**src/rtl/banked_stripe_loader.sv**
```systemverilog
// Streams a flat word sequence into NUM_BANKS single-port SRAM banks in the striped MLP layout.
// Element e of vector k lands in bank e % NUM_BANKS; vectors are packed back-to-back per bank.
module banked_stripe_loader #(
  parameter int unsigned DATA_W    = 16,
  parameter int unsigned NUM_BANKS = 64,
  parameter int unsigned VEC_LEN   = 784,
  parameter int unsigned MAX_VECS  = 200,
  parameter int unsigned ADDR_W    = 12
) (
  input  logic                 clk,
  input  logic                 reset,
  input  logic                 start,
  input  logic [7:0]           num_vecs,
  input  logic                 in_valid,
  input  logic [DATA_W-1:0]    in_data,
  output logic                 in_ready,
  output logic [NUM_BANKS-1:0] wr_en,
  output logic [ADDR_W-1:0]    wr_addr,
  output logic [DATA_W-1:0]    wr_data,
  output logic                 busy,
  output logic                 done
);

  localparam int unsigned DEEP     = (VEC_LEN + NUM_BANKS - 1) / NUM_BANKS;
  localparam int unsigned SHALLOW  = VEC_LEN / NUM_BANKS;
  localparam int unsigned NUM_DEEP = VEC_LEN % NUM_BANKS;
  localparam int unsigned BANK_W   = (NUM_BANKS > 1) ? $clog2(NUM_BANKS) : 1;
  localparam int unsigned ELEM_W   = (VEC_LEN > 1) ? $clog2(VEC_LEN) : 1;

  localparam logic [BANK_W-1:0] LastBank  = BANK_W'(NUM_BANKS - 1);
  localparam logic [BANK_W:0]   NumDeepB  = (BANK_W + 1)'(NUM_DEEP);
  localparam logic [ELEM_W-1:0] LastElem  = ELEM_W'(VEC_LEN - 1);
  localparam logic [ADDR_W-1:0] DeepStep  = ADDR_W'(DEEP);
  localparam logic [ADDR_W-1:0] ShallStep = ADDR_W'(SHALLOW);

  typedef enum logic [1:0] {StIdle, StLoad, StFin} state_t;

  state_t              state_q;
  logic [7:0]          nv_q;
  logic [7:0]          vec_q;
  logic [BANK_W-1:0]   bank_q;
  logic [ADDR_W-1:0]   col_q;
  logic [ELEM_W-1:0]   elem_q;
  logic [ADDR_W-1:0]   deep_base_q;
  logic [ADDR_W-1:0]   shallow_base_q;

  logic                handshake;
  logic                in_deep;
  logic                last_elem;
  logic                last_vec;
  logic [ADDR_W-1:0]   cur_addr;
  logic [NUM_BANKS-1:0] cur_onehot;

  assign handshake  = in_valid & in_ready & (state_q == StLoad);
  // The first NUM_DEEP banks hold one extra row per vector.
  assign in_deep    = ({1'b0, bank_q} < NumDeepB);
  assign cur_addr   = (in_deep ? deep_base_q : shallow_base_q) + col_q;
  assign cur_onehot = NUM_BANKS'(1) << bank_q;
  assign last_elem  = (elem_q == LastElem);
  assign last_vec   = (vec_q == (nv_q - 8'd1));

  always_ff @(posedge clk or posedge reset) begin
    if (reset) begin
      state_q        <= StIdle;
      nv_q           <= '0;
      vec_q          <= '0;
      bank_q         <= '0;
      col_q          <= '0;
      elem_q         <= '0;
      deep_base_q    <= '0;
      shallow_base_q <= '0;
      in_ready       <= 1'b0;
      wr_en          <= '0;
      wr_addr        <= '0;
      wr_data        <= '0;
      busy           <= 1'b0;
      done           <= 1'b0;
    end else begin
      wr_en <= '0;
      done  <= 1'b0;
      unique case (state_q)
        StIdle: begin
          if (start) begin
            if (num_vecs != 8'd0) begin
              nv_q           <= num_vecs;
              vec_q          <= '0;
              bank_q         <= '0;
              col_q          <= '0;
              elem_q         <= '0;
              deep_base_q    <= '0;
              shallow_base_q <= '0;
              in_ready       <= 1'b1;
              busy           <= 1'b1;
              state_q        <= StLoad;
            end else begin
              done    <= 1'b1;
              state_q <= StFin;
            end
          end
        end
        StLoad: begin
          if (handshake) begin
            wr_en   <= cur_onehot;
            wr_addr <= cur_addr;
            wr_data <= in_data;
            if (last_elem) begin
              bank_q         <= '0;
              col_q          <= '0;
              elem_q         <= '0;
              vec_q          <= vec_q + 8'd1;
              deep_base_q    <= deep_base_q + DeepStep;
              shallow_base_q <= shallow_base_q + ShallStep;
              if (last_vec) begin
                in_ready <= 1'b0;
                busy     <= 1'b0;
                done     <= 1'b1;
                state_q  <= StFin;
              end
            end else begin
              elem_q <= elem_q + ELEM_W'(1);
              if (bank_q == LastBank) begin
                bank_q <= '0;
                col_q  <= col_q + ADDR_W'(1);
              end else begin
                bank_q <= bank_q + BANK_W'(1);
              end
            end
          end
        end
        StFin: begin
          state_q <= StIdle;
        end
        default: begin
          state_q <= StIdle;
        end
      endcase
    end
  end

endmodule
```
**config.mk**
```make
export PLATFORM = asap7
export DESIGN_NAME = banked_stripe_loader
export DESIGN_NICKNAME = d
export VERILOG_FILES = /design/src/rtl/banked_stripe_loader.sv
export SDC_FILE = /design/constraint.sdc
export NUM_CORES = 1
export LEC_CHECK = 0
export ABC_AREA = 1
export CELL_PAD_IN_SITES_DETAIL_PLACEMENT = 0
export CELL_PAD_IN_SITES_GLOBAL_PLACEMENT = 2
export CORE_MARGIN = 1
export CORE_UTILIZATION = 40
export CORNER = TC
export DETAILED_ROUTE_END_ITERATION = 16
export DONT_BUFFER_PORTS = 1
export GPL_TIMING_DRIVEN = 0
export PLACE_DENSITY_LB_ADDON = 0.08
export REMOVE_ABC_BUFFERS = 1
export SLEW_MARGIN = 30
export SYNTH_ARGS = -nofsm -noshare
export SYNTH_HDL_FRONTEND = slang
export SYNTH_SLANG_ARGS = --single-unit
export TNS_END_PERCENT = 30
```
**constraint.sdc**
```tcl
# times in ps, capacitances in fF
create_clock -name clk -period 630 [get_ports clk]
set_input_delay 31.5 -clock clk [delete_from_list [all_inputs] [get_ports clk]]
set_output_delay 31.5 -clock clk [all_outputs]
set_load 2 [all_outputs]
```
==> impl_metrics.py <==
metrics = {
    "timing": {
        "timing.hold.ws_ps": 6.96,
        "clock.fmax_mhz": 1750,
        "setup_viol": 0,
        "slew_violations": 0,
        "max_slew_margin_pct": 38.7,
        "rsz0062_at_grt": "false",
        "fin_crit_sh_pct": 90.5,
        "fin_ws_ps": 59.6,
        "worst_slew_pin_slew_ps": 196,
        "fin_crit_ps": 570,
        "finalHoldViolations": 0,
        "clock_skew_ps": 6.32,
        "tns_ps": 0,
    },
    "flow_run": {
        "cap_violations": 0,
    },
    "drt": {
        "drtIter0Drc": 128,
        "routed_wl_microns": 2620,
        "routed_via_density": 6.40,
        "vias": 8400,
        "dr.pass1.iters": 3,
        "postRouteAntennaNets": 0,
        "route.detailed.drc": 0,
        "wl_per_cell_microns": 1.99,
    },
    "power_and_ir_drop": {
        "power_mw": 0.816,
        "combPwrFrac_pct": 30.9,
        "p_sw_share_pct": 39.1,
        "p_switching_mw": 0.319,
        "powerDensity_nw_per_um2": 5460,
        "ir_drop_mv": 2.04,
        "pwr-share-clk_pct": 32.8,
        "p_leak_nw": 107,
        "p_int_mw": 0.496,
        "seq_power_share_pct": 36.4,
    },
    "logic_synthesis": {
        "synth.most_common_cell": "INVx1",
        "syn_inst": 942,
        "yosysSeqAreaShare_pct": 47.6,
        "ys.flop_type": "DFFASRHQNx1",
        "synth_area_leaders": "DFFASRHQNx1 48%, NOR2x1 7.8%, INVx1 6.1%",
        "synth_top_cell_by_area": "DFFASRHQNx1",
        "ys_seq_elements": 162,
        "syn-cell-area_sq_um": 129,
        "synth_cell_types": 33,
        "ys_warn_count": 1,
        "yosysTopAreaCellShare_pct": 47.6,
        "synth_commonest_cells": "181 x INVx1, 162 x DFFASRHQNx1, 115 x NOR2x1",
        "synthArstFlopShare_pct": 100,
        "syn_avg_cell_area_sq_um": 0.137,
    },
    "clocking": {
        "numCtsBuffers": 17,
        "cts-resized-gates": 0,
        "cts.sinks": 162,
        "clk_pin_slew_ps": 16,
        "clockBufferDepth": 2,
        "clkLatencyLatePin_ps": 88,
        "htreeDepth": 4,
        "cts_tree": "done",
        "root_buffer": "BUFx4",
    },
    "placement": {
        "dp.cells": 1195,
        "place_area_sq_um": 138,
        "portBuffers": 0,
        "pre_cts_slack_ps": 12.7,
        "place.gp.congestion": 0.521,
        "hpwl_microns": 1810,
    },
    "worst_setup_path": {
        "path_class": "reg2reg",
        "crit_path_end_kind": "flop",
        "required_ps": 695,
        "start_kind": "flop",
        "crit_fanout": 37,
        "cp.arrival_ps": 636,
    },
    "status": {
        "status": "finished, final reports clean",
    },
    "layout": {
        "post-route-util_pct": 46.9,
        "diodes": 0,
        "stdcell_count": 1313,
        "areaGrowthSynthToFinish_pct": 15.9,
        "final_layout_size_suffix_gt1_share_pct": 18.0,
        "nets": 1197,
        "fin_area_sq_um": 149,
    },
    "grt": {
        "grt_max_degree": 42,
        "grt_pass1_wl_microns": 4170,
        "grtUsageTotal_pct": 8.13,
        "grt_pass1_vias": 7939,
        "grt_overflow": 0,
    },
    "floorplanning": {
        "placementRows": 66,
        "die_width_microns": 20.0,
        "die_h_microns": 20.0,
        "die_area_sq_um": 398,
        "start_util_pct": 40.5,
        "ios": 123,
        "core_sq_um": 319,
    },
    "hold_path": {
        "min_path_type": "in2reg",
    },
}
placed cells by master, fill, tap and decap left out, types with 9 or more instances in the layout:
cell / count
AO21x1: 69
AND2x2: 33
INVx1: 180
TIEHIx1: 162
DFFASRHQNx1: 162
NOR2x1: 115
OA21x2: 15
NOR3x1: 10
NAND2x1: 48
OR5x1: 16
BUFx2: 89
OAI21x1: 50
XOR2x2: 18
BUFx10: 18
AND5x1: 17
AND3x1: 64
AND4x1: 9
AOI21x1: 38
OR3x1: 13
layout make-up:
class | count | area [sq um]
Tap cell | 132 | 3.85
Multi-Input combinational cell | 546 | 55.4
Inverter | 187 | 8.31
Fill cell | 1787 | 169
Clock inverter | 6 | 0.525
Sequential cell | 162 | 61.4
Timing Repair Buffer | 92 | 8.27
Clock buffer | 26 | 4.59
Tie cell | 162 | 7.09
critical path, stage by stage (launching register included):
cell	delay, ps
DFFASRHQNx1	79
NOR2x2	82
INVx2	52
OA21x2	38
NAND2x1	17
NOR2x2	43
NAND2x2	68
INVx2	67
AND3x1	38
AND2x2	24
NOR2x1	11
path summary, 6_finish.rpt:
| check | start | end | slack, ps | depth (start not counted) |
|---|---|---|---|---|
| max in group asynchronous | reset | nv_q[7] | 478 | 7 |
| worst max register to register | state_q[0] | deep_base_q[3] | 60 | 10 |
| min in group asynchronous | reset | wr_en[25] | 12 | 5 |
| worst min-delay path | num_vecs[2] | state_q[1] | 7 | 4 |
| worst max-delay path | state_q[0] | deep_base_q[3] | 60 | 10 |
| worst min register to register | wr_addr[0] | wr_addr[0] | 57 | 1 |
what timing repair did:
| action | 4_1_cts | 5_1_grt |
|---|---|---|
| hold buffers | 85 | 0 |
| endpoints found under the setup margin | 0 | 3 |
| setup buffers | 0 | 0 |
| hold endpoints to repair | 120 | 0 |
sequential cells by signal, summed over array words and instances (netlist names):
register / cells
bank_q: 6
busy: 1
col_q: 12
deep_base_q: 12
done: 1
elem_q: 10
nv_q: 8
shallow_base_q: 10
state_q: 2
vec_q: 8
wr_addr: 12
wr_data: 16
wr_en: 64
layer usage:
| metal | wire, microns | vias to the layer above | global-route usage [%] |
|---|---|---|---|
| M1 | - | 3293 | - |
| M2 | 1080 | 4739 | 18.8 |
| M3 | 1330 | 282 | 16.6 |
| M4 | 125 | 86 | 1.89 |
| M5 | 80 | 0 | 2.33 |
| M6 | 0 | 0 | 0 |
| M7 | 0 | - | 0 |
kinds of logic after synthesis:
| kind of cell | after synthesis | synth area share (%) |
|---|---|---|
| adder cells (fa/ha/maj) | 2 | 0.260 |
| buffers and inverters | 234 | 9.41 |
| AND/OR/NAND/NOR | 342 | 25.3 |
| flip-flops | 162 | 47.6 |
| other | 1 | 0.0339 |
| XOR/XNOR | 24 | 3.00 |
| AO/OA/AOI/OAI | 177 | 14.3 |
power by group through the flow:
stage	registers, mW	logic, mW	clock network [mW]
detailed placement	0.302	0.245	0
CTS	0.297	0.255	0.274
floorplan	0.302	0.199	0
global route	0.300	0.268	0.282
finish	0.297	0.252	0.267
global placement	0.313	0.226	0
Note: power is estimated with default switching activity, not from simulation.
